## src/rtl/dv_mem_master.sv

```systemverilog
// Burst initiator for a single-port synchronous memory: turns write/read burst commands
// into per-word memory cycles, with a 2-entry buffer absorbing the 1-cycle read latency.
module dv_mem_master #(
  parameter int DW = 16,
  parameter int AW = 20,
  parameter int LW = 8
) (
  input  logic          clk,
  input  logic          rst_n,
  input  logic          cmd_valid,
  output logic          cmd_ready,
  input  logic          cmd_wr,
  input  logic [AW-1:0] cmd_addr,
  input  logic [LW-1:0] cmd_len,
  input  logic          wr_valid,
  output logic          wr_ready,
  input  logic [DW-1:0] wr_data,
  output logic          rd_valid,
  input  logic          rd_ready,
  output logic [DW-1:0] rd_data,
  output logic          busy,
  output logic          mem_we,
  output logic [AW-1:0] mem_addr,
  output logic [DW-1:0] mem_din,
  input  logic [DW-1:0] mem_dout
);

  // All handshakes: a beat transfers on a rising edge where valid && ready are both
  // high; a source holds valid and its payload stable until that edge.

  typedef enum logic [1:0] {IDLE, WRITE, READ, DRAIN} state_t;

  state_t        state;
  logic [AW-1:0] addr;
  logic [LW-1:0] cnt;
  logic          inflight;
  logic [1:0]    buf_cnt;
  logic [DW-1:0] buf0;
  logic [DW-1:0] buf1;

  logic pop;
  logic push;
  logic issue;

  assign pop  = rd_valid && rd_ready;
  assign push = inflight;

  // Issue only if the word can land without overflowing, counting this cycle's pop.
  assign issue = (state == READ) &&
                 (({1'b0, buf_cnt} + {2'b00, inflight}) < (3'd2 + {2'b00, pop}));

  assign cmd_ready = (state == IDLE);
  assign wr_ready  = (state == WRITE);
  assign busy      = (state != IDLE);
  assign mem_we    = (state == WRITE) && wr_valid;
  assign mem_addr  = addr;
  assign mem_din   = wr_data;
  assign rd_valid  = (buf_cnt != 2'd0);
  assign rd_data   = buf0;

  always_ff @(posedge clk or negedge rst_n) begin
    if (!rst_n) begin
      state    <= IDLE;
      addr     <= '0;
      cnt      <= '0;
      inflight <= 1'b0;
      buf_cnt  <= 2'd0;
      buf0     <= '0;
      buf1     <= '0;
    end else begin
      inflight <= issue;

      // buf0 is always the head; simultaneous push and pop keeps the count and order.
      unique case ({push, pop})
        2'b10: begin
          if (buf_cnt == 2'd0) buf0 <= mem_dout;
          else                 buf1 <= mem_dout;
          buf_cnt <= buf_cnt + 2'd1;
        end
        2'b01: begin
          buf0    <= buf1;
          buf_cnt <= buf_cnt - 2'd1;
        end
        2'b11: begin
          if (buf_cnt == 2'd1) begin
            buf0 <= mem_dout;
          end else begin
            buf0 <= buf1;
            buf1 <= mem_dout;
          end
        end
        default: ;
      endcase

      unique case (state)
        IDLE: begin
          if (cmd_valid) begin
            addr  <= cmd_addr;
            cnt   <= cmd_len;
            state <= cmd_wr ? WRITE : READ;
          end
        end
        WRITE: begin
          if (wr_valid) begin
            addr <= addr + AW'(1);
            cnt  <= cnt - LW'(1);
            if (cnt == '0) state <= IDLE;
          end
        end
        READ: begin
          if (issue) begin
            addr <= addr + AW'(1);
            cnt  <= cnt - LW'(1);
            if (cnt == '0) state <= DRAIN;
          end
        end
        DRAIN: begin
          if (!inflight && (buf_cnt == {1'b0, pop})) state <= IDLE;
        end
        default: state <= IDLE;
      endcase
    end
  end

  a_no_overflow: assert property (@(posedge clk) disable iff (!rst_n)
    !(push && !pop && (buf_cnt == 2'd2)));

endmodule

```

## config.mk

```make
export PLATFORM = ihp-sg13g2
export DESIGN_NAME = dv_mem_master
export DESIGN_NICKNAME = d
export VERILOG_FILES = /design/src/rtl/dv_mem_master.sv
export SDC_FILE = /design/constraint.sdc
export NUM_CORES = 1
export LEC_CHECK = 0
export ABC_AREA = 0
export BUFFER_PORTS_ARGS = -buffer_cell sg13g2_buf_4
export CORE_ASPECT_RATIO = 1.2
export CORE_MARGIN = 20
export CORE_UTILIZATION = 53
export CTS_BUF_LIST = sg13g2_buf_8
export DETAILED_ROUTE_END_ITERATION = 7
export PLACE_DENSITY = 0.88
export RECOVER_POWER = 100
export SYNTH_ARGS = -nofsm -noshare
export SYNTH_HDL_FRONTEND = slang
export SYNTH_SLANG_ARGS = --single-unit
```

## constraint.sdc

```tcl
create_clock -name clk -period 1.4 [get_ports clk]
set_input_delay 0.14 -clock clk [delete_from_list [all_inputs] [get_ports clk]]
set_output_delay 0.14 -clock clk [all_outputs]
set_load 0.02 [all_outputs]
```

Yosys cells after proc, flatten, opt, wreduce, memory -nomap -nowiden
Index checks and enable logic that the tools add are counted.
{"block": "totals", "out_inout_bits": 57, "reg_bits": 65, "word_cells": 72}
{"block": "classes", "addsub": 6, "eq_ne": 17, "order_cmp": 1, "reduce_logical": 18, "muxes": 23}
{"operator": "two-way mux 16 bit", "count": 4}
{"operator": "two-way mux 20 bit", "count": 3}
{"operator": "case mux 20 bit (3 select lines)", "count": 1}
{"operator": "case mux 16 bit (3 select lines)", "count": 1}
{"operator": "case mux 16 bit (2 select lines)", "count": 1}
{"operator": "two-way mux 8 bit", "count": 3}
{"operator": "case mux 8 bit (3 select lines)", "count": 1}
{"operator": "adder 20 x 1 -> 20 bit (second input constant)", "count": 1}
{"operator": "two-way mux 2 bit", "count": 7}
{"operator": "inequality test 2 bit (second input constant)", "count": 7}
{"operator": "== test 2 bit (second input constant)", "count": 4}
{"operator": "zero test 8 bit", "count": 1}
{"operator": "case mux 2 bit (4 select lines)", "count": 1}
{"operator": "nonzero test 2 bit", "count": 4}
{"operator": "subtractor 8 x 1 -> 8 bit (second input constant)", "count": 1}
{"operator": "== test 2 x 1 -> 1 bit (second input constant)", "count": 3}
{"operator": "AND reduction 6 bit", "count": 1}
{"operator": "nonzero test 3 bit", "count": 2}
{"operator": "logical AND 1 bit", "count": 4}
{"operator": "zero test 2 bit", "count": 2}
{"operator": "inequality test 2 x 1 -> 1 bit (second input constant)", "count": 2}
{"operator": "case mux 2 bit (2 select lines)", "count": 1}
{"operator": "AND reduction 4 bit", "count": 1}
{"operator": "adder 2 x 1 -> 3 bit", "count": 1}
{"operator": "8 further kinds", "count": 8}

Depth between registers and ports, before layout
Gate-level depths: netlist of run 1.
{"block": "logic_depth", "depth_word": 7, "depth_mapped": 8, "ltp_nobuf": 5}

Least setup slack after synthesis of run 1
Ideal clock, no wire load.
{"block": "synth_timing", "kind": "reg-to-reg", "from": "register addr[0], in the netlist mem_addr[0]", "to": "register addr[19], in the netlist mem_addr[19]", "required_ns": 1.268, "path_stages_with_launch": 7, "period_less_slack_ns": 1.292, "setup_slack_ns": 0.108, "setup_time_ns": 0.132, "arrival_time_ns": 1.160, "path_buffers": 1, "path_cell_list": "dfrbpq_1 nand4_1 or3_1 buf_4 nor4_2 or2_1 nand4_1"}
{"block": "synth_via", "elab_chain_len": 3, "word_cells_on_any_way": 4, "cone_classes": "1 x add/sub; 3 x mux"}
{"item": "start: declaration", "line_no": "34", "source": "logic [AW-1:0] addr;"}
{"item": "start signal: assignment", "line_no": "98", "source": "addr <= cmd_addr;"}
{"item": "start signal: assignment", "line_no": "105", "source": "addr <= addr + AW'(1);"}
{"item": "start signal: assignment", "line_no": "112", "source": "addr <= addr + AW'(1);"}
{"item": "adder 20 x 1 -> 20 bit (*)", "line_no": "105, 112"}
{"item": "two-way mux 20 bit, on equally long branches", "line_no": "111, 104"}
{"item": "case mux 20 bit (3 select lines) (*)", "line_no": "95", "source": "unique case (state)"}
Mark *: on every way between the ends. The rest lies on a longest branch, timed or not. The select of a mux whose other input is x is not followed.
A chain may end at the register's enable or synchronous reset.

Worst setup path in the final report of run 1
{"block": "layout_timing", "from": "register state[1]", "to": "register addr[7], in the netlist mem_addr[7]"}
{"block": "layout_via", "elab_chain_len": 4, "word_cells_on_any_way": 10, "cone_classes": "5 x eq/ne; 1 x mux; 4 x reduce/logical"}
{"item": "start: declaration", "line_no": "33", "source": "state_t state;"}
{"item": "start signal: assignment", "line_no": "100", "source": "state <= cmd_wr ? WRITE : READ;"}
{"item": "== test 2 bit", "line_no": "49, 95"}
{"item": "logical AND 1 bit", "line_no": "49", "source": "assign issue = (state == READ) &&"}
{"item": "inequality test 2 bit (no source line)"}
{"item": "AND reduction 4 bit (no source line)"}
Several ways; a longest one is shown, not always the timed one.

==> metrics.md, run 1 <==
| Metric | Value |
|---|---|
| Post-synthesis cell count | `371` |
| CP arrival | `1.44 ns` |
| Clk pin slew, worst setup/hold paths | `0.03 ns` |
| Min cycle time layout | `1.342 ns` |
| Top cell type's share of synthesized area | `49.40%` |
| Flops & latches, synth | `65` |
| Hold Slack | `0.1157 ns` |
| Via count | `3275` |
| Startpoint class of the critical path | `flip-flop` |
| Drt first pass iters | `4` |
| Worst Hold Class | `in -> reg` |
| H-tree levels | `4` |
| First-pass GRT wire length | `21650 um` |
| Max-fanout violation count | `1` |
| Placeable Area | `0.01176 mm^2` |
| CTS tree | `done` |
| Iteration-0 DRC Markers | `258` |
| Die area | `0.02262 mm^2` |
| Die height | `160.8 um` |
| Mapped Avg Cell Area | `17.38 um^2` |
| Failing checks | `fanout limit` |
| Register area | `0.003184 mm^2` |
| Final wirelength | `14260 um` |
| Root Buffer | `buf_8` |
| Max_cap viols | `0` |
| VDD IR max | `13.67 mV` |
| Diode count | `0` |
| Total GRT Usage | `8.639%` |
| DRC | `0` |
| Worst endpoint required time | `1.49 ns` |
| Fraction of layout cells with a size suffix above 1 | `15.25%` |
| DR vias/cell | `6.485` |
| Post-synthesis cell area | `0.006447 mm^2` |
| Status | `finished with violations` |
| Final design utilization | `67.96%` |
| Post-Syn Nets | `437` |
| Post-synth cell types | `30` |
| Fillers | `570` |
| Setup CP Type | `reg -> reg` |
| Post-DRT Antenna Nets | `0` |
| Worst-margin pin slew | `0.2791 ns` |
| Synth area leaders | `dfrbpq_1 (49%), mux2_1 (14%), o21ai_1 (7.3%)` |
| Footprint of the multi-input gates | `0.002807 mm^2` |
| YS warnings | `1` |
| Area Overhead vs Synth | `23.92%` |
| Sequential area share after synthesis | `49.40%` |
| Post-cts hold buffer count | `0` |
| Final Hold Vio Count | `0` |
| Die W | `140.7 um` |
| Tapcells | `0` |
| Synth top cells by count | `dfrbpq_1 (65), o21ai_1 (52), mux2_1 (50)` |
| Critical-path maximum fanout | `8` |
| Fmax | `744.9 MHz` |
| Port bufs | `90` |
| GR Overflow Total | `0` |
| Max Root-Sink Buffers | `2` |
| Per-cell routed wire length | `28.24 um` |
| Largest net degree at the start of global routing | `17` |
| Hpwl dp | `11140 um` |
| Row count | `31` |
| Pwr per Cell Area | `1167 mW/mm^2` |
| P_leak | `292.1 nW` |
| CTS buffer count | `17` |
| Initial Utilization | `54.84%` |
| Internal power | `0.006244 W` |
| Most frequent cell after synthesis | `dfrbpq_1` |
| Sequential Power Share | `45.6%` |
| Pins Over Slew Limit | `0` |
| Initial antenna violation count | `0` |
| Synth area leader | `dfrbpq_1` |
| Slew headroom | `88.87%` |
| Vias in the first global route | `3221` |
| Clk sinks | `65` |
| Final clock skew | `0.004073 ns` |
| Net Sw Frac | `33.05%` |
| Final setup fails | `0` |
| Clock power frac | `15.9%` |
| # IOs | `123` |
| Final layout net count | `558` |
| Worst-Skew Late Latency | `0.22 ns` |
| Final Cycle Share | `95.89%` |
| Net switching power figure | `0.003082 W` |
| Logic pwr share | `38.5%` |
| Post-synth top flop | `dfrbpq_1` |
| Gp weighted congestion | `0.5409` |
| CP Capture Type | `flip-flop` |
flip-flops by register name (all words and copies together) (netlist names):
name      count
mem_addr     20
buf1         16
rd_data      16
cnt           8
buf_cnt       2
state         2
inflight      1
kinds of logic after synthesis:
kind of cell	share of synthesized area [%]
XOR/XNOR	0.4504
AND/OR/NAND/NOR	13.96
flip-flops	49.40
AO/OA/AOI/OAI	14.99
buffers and inverters	7.121
multiplexers	14.07
final timing paths:
path	start	end	slack [ns]	cells past startpoint
setup / recovery	state[1]	mem_addr[7]	0.06	7
hold / removal	mem_dout[0]	buf1[0]	0.12	2
setup reg to reg	state[1]	mem_addr[7]	0.06	7
hold reg to reg	cnt[3]	cnt[3]	0.31	2
max in group asynchronous	rst_n	buf1[12]	0.66	3
min in group asynchronous	rst_n	mem_addr[10]	0.22	1
critical path, stage by stage (launching register included):
cell and delay, ns:
dfrbpq_1 0.26, nand2b_1 0.11, a21oi_1 0.15, a21o_1 0.26
buf_2 0.17, buf_2 0.11, o21ai_1 0.06, a22oi_1 0.09
placed cells by master (no fill, tap or decap), types with 7 or more instances in the layout:
cell type,n
buf_4,49
nand3_1,14
nand2_1,14
buf_8,18
nor2b_1,7
dfrbpq_1,65
nor3_1,7
a21oi_1,25
inv_1,35
and2_1,7
mux2_1,50
a22oi_1,15
o21ai_1,52
buf_1,85
nor2_1,12
nand4_1,8
what timing repair did:
action | CTS | global route
setup endpoints to repair | 0 | 7
gates resized for setup | 0 | 2
setup buffers | 0 | 2
power groups by stage:
stage               Combinational (W)  Clock (W)  Sequential, W
floorplan                     0.00229          0        0.00442
global placement              0.00380          0        0.00424
detailed placement            0.00395          0        0.00430
CTS                           0.00399    0.00150        0.00428
global route                  0.00392    0.00157        0.00434
finish                        0.00359    0.00148        0.00425
through the flow:
step | setup TNS [ns] | total power (W) | worst slack (ns) | std cells | instance area (um^2)
after floorplan | 0 | 0.006708 | 0.1077 | 371 | 6447
after global placement | 0 | 0.008042 | 0.1354 | 471 | 7816
after detailed placement | 0 | 0.008250 | 0.06438 | 471 | 7816
after CTS | 0 | 0.009773 | 0.03108 | 503 | 8299
after global routing | -0.0001792 | 0.009828 | -0.0001792 | 505 | 7989
final | 0 | 0.009326 | 0.05751 | 505 | 7989
final cells by class:
cell class	instances	area share, %
flip-flops and latches	65	39.86
repair buffers	141	17.60
multi-input cells	247	35.14
clock buffers	17	5.019
inverters	20	1.363
clock inverters	15	1.022
layer usage:
metal,wire length [um],GRT usage (%)
Metal2,7436,22.94
Metal3,6027,12.50
Metal4,798,0.4332
Metal5,0,0
Power figures use the tool's default switching activity.
==> run 2, diff against run 1 <==
--- a/config.mk
+++ b/config.mk
@@ -7,13 +7,14 @@
 export LEC_CHECK = 0
 export ABC_AREA = 0
 export BUFFER_PORTS_ARGS = -buffer_cell sg13g2_buf_4
+export CELL_PAD_IN_SITES_DETAIL_PLACEMENT = 0
+export CELL_PAD_IN_SITES_GLOBAL_PLACEMENT = 1
 export CORE_ASPECT_RATIO = 1.2
-export CORE_MARGIN = 20
-export CORE_UTILIZATION = 53
+export CORE_MARGIN = 30
+export CORE_UTILIZATION = 42
 export CTS_BUF_LIST = sg13g2_buf_8
 export DETAILED_ROUTE_END_ITERATION = 7
-export PLACE_DENSITY = 0.88
-export RECOVER_POWER = 100
+export PLACE_DENSITY = 0.89
 export SYNTH_ARGS = -nofsm -noshare
 export SYNTH_HDL_FRONTEND = slang
 export SYNTH_SLANG_ARGS = --single-unit
==> metrics.md, run 2 (synthesis results as in run 1) <==
| Metric | Value |
|---|---|
| Startpoint class of the critical path | `flip-flop` |
| Diode count | `0 (unchanged)` |
| Setup CP Type | `reg -> reg` |
| RSZ-0062 raised after global routing | `false` |
| Net Sw Frac | `31.59% (-1.5 points)` |
| Iteration-0 DRC Markers | `135 (-48%)` |
| Net switching power figure | `0.003119 W (+1.2%)` |
| Via count | `3141 (-4.1%)` |
| Most common cell after layout, fill and taps aside | `buf_4` |
| Fin Setup TNS | `0 ns (unchanged)` |
| Min cycle time layout | `1.293 ns (-0.04999 ns)` |
| Placed cell area | `0.007893 mm^2 (+0.97%)` |
| Die area | `0.03388 mm^2 (+50%)` |
| CP Capture Type | `flip-flop` |
| Fmax | `773.7 MHz (+3.9%)` |
| Final layout net count | `567 (+1.6%)` |
| Max-fanout violation count | `1 (unchanged)` |
| Drt first pass iters | `4 (unchanged)` |
| Logic pwr share | `42.1% (+3.6 points)` |
| CTS tree | `done` |
| Worst-margin pin slew | `0.3771 ns (+0.09804 ns)` |
| Worst endpoint required time | `1.50 ns (about the same)` |
| Die height | `195.7 um (+22%)` |
| Initial antenna violation count | `0 (unchanged)` |
| # IOs | `123 (unchanged)` |
| Final wirelength | `14860 um (+4.2%)` |
| Critical-path maximum fanout | `6 (-2)` |
| VDD IR max | `21.20 mV (+55%)` |
| Max reg flops | `20 (unchanged)` |
| Final Cycle Share | `92.32% (-3.6 points)` |
| Vias in the first global route | `3192 (-0.90%)` |
| Worst reg2reg endpoint | `mem_addr[11]` |
| Pins Over Slew Limit | `0 (unchanged)` |
| Tapcells | `0 (unchanged)` |
| Row count | `35 (+13%)` |
| Area Overhead vs Synth | `30.79%` |
| Worst reg2reg path depth | `6 (-1)` |
| P_leak | `471.8 nW (+61%)` |
| Gp weighted congestion | `0.5602 (+3.6%)` |
| Flop-to-flop setup slack | `0.11 ns (+0.05 ns)` |
| Post-DRT Antenna Nets | `0 (unchanged)` |
| CP arrival | `1.39 ns (-0.05 ns)` |
| Most frequent cells in the layout | `buf_4 (92), dfrbpq_1 (65), o21ai_1 (52)` |
| Per-cell routed wire length | `28.91 um (+2.4%)` |
| Total GRT Usage | `5.895% (-2.7 points)` |
| CTS buffer count | `17 (unchanged)` |
| H-tree levels | `4 (unchanged)` |
| Internal power | `0.006753 W (+8.2%)` |
| GR Overflow Total | `0 (unchanged)` |
| Hpwl dp | `11920 um (+7.1%)` |
| DR vias/cell | `6.111 (-5.8%)` |
| Max_cap viols | `0 (unchanged)` |
| Final clock skew | `0.01528 ns (+0.01120 ns)` |
| Root Buffer | `buf_8` |
| Worst Hold Class | `in -> async` |
| Die W | `173.1 um (+23%)` |
| Max Root-Sink Buffers | `2 (unchanged)` |
| Worst-Skew Late Latency | `0.23 ns (about the same)` |
| Fraction of layout cells with a size suffix above 1 | `24.32% (+9.1 points)` |
| Final Hold Vio Count | `0 (unchanged)` |
| Port bufs | `90 (unchanged)` |
| Design Area, Final | `0.008432 mm^2 (+5.5%)` |
| Final setup fails | `0 (unchanged)` |
| First-pass GRT wire length | `22600 um (+4.4%)` |
| Failing checks | `fanout limit` |
| Placeable Area | `0.01492 mm^2 (+27%)` |
| Final Power | `0.009872 W (+5.9%)` |
| Clk sinks | `65 (unchanged)` |
| Initial Utilization | `43.20% (-12 points)` |
| R2R Path Start | `mem_addr[4]` |
| Slew headroom | `84.96% (-3.9 points)` |
| Status | `finished with violations` |
| Clock power frac | `15.0% (-0.9 points)` |
| Clk pin slew, worst setup/hold paths | `0.03 ns (about the same)` |
| Largest net degree at the start of global routing | `17 (unchanged)` |
| Pwr per Cell Area | `1171 mW/mm^2 (+0.30%)` |
| Sequential Power Share | `43.0% (-2.6 points)` |
| DRC | `0 (unchanged)` |
run 2: cell types whose count changed in the layout (fill, tap and decap cells not counted), sizes merged:
cell	before	now
buf	158	167
run 2: worst max-delay path by stage:
stage,depth (start not counted),slack [ns],start,end
after floorplan,6,0.11,mem_addr[0],mem_addr[19]
after global placement,5,0.13,mem_addr[11],mem_addr[19]
after detailed placement,5,0.07,mem_addr[11],mem_addr[19]
after CTS,5,0.09,mem_addr[11],mem_addr[19]
after global routing,7,0.008,state[0],mem_addr[11]
final,6,0.11,mem_addr[4],mem_addr[11]
run 2: power groups by stage:
stage,combinational (W),sequential (W),clock [W]
after CTS,0.00413,0.00425,0.00151
after global routing,0.00451,0.00432,0.00159
after floorplan,0.00229,0.00442,0
after detailed placement,0.00410,0.00426,0
after global placement,0.00400,0.00423,0
final,0.00415,0.00424,0.00148
run 2: through the flow:
step | setup slack, ns | instances | util, % | hold slack, ns
2_1_floorplan | 0.1077 | 371 | - | 0.2370
3_3_place_gp | 0.1256 | 477 | 52.89 | 0.2801
3_5_place_dp | 0.07008 | 477 | 52.89 | 0.2801
4_1_cts | 0.08677 | 509 | 56.12 | 0.08414
5_1_grt | 0.008272 | 514 | 56.50 | 0.05167
6_report | 0.1075 | 514 | 56.50 | 0.09679
run 2: layer usage:
| layer | GRT usage [%] | routed length, um | vias to the layer above |
|---|---|---|---|
| Metal1 | - | - | 1637 |
| Metal3 | 9.815 | 7030 | 58 |
| Metal2 | 14.14 | 7635 | 1446 |
| Metal4 | 0.1038 | 196 | 0 |
| Metal5 | 0 | 0 | - |
run 2: what timing repair did:
item                                    in CTS  in global routing
hold buffers                                 0                  0
setup buffers                                0                  5
resized for setup                            0                  3
endpoints found under the setup margin       0                 19
run 2: area by class of cell:
type                    instances  area, um^2
flip-flops and latches         65        3184
repair buffers                150        1851
clock inverters                15       81.65
multi-input cells             247        2805
inverters                      20       108.9
fillers                       797        6492
clock buffers                  17       401.0
run 2: critical path: stages (launching register included):
cell	delay [ns]
dfrbpq_1	0.24
nand3_1	0.22
nor3_1	0.30
buf_1	0.16
a21o_1	0.12
a21oi_1	0.07
nor2b_1	0.06
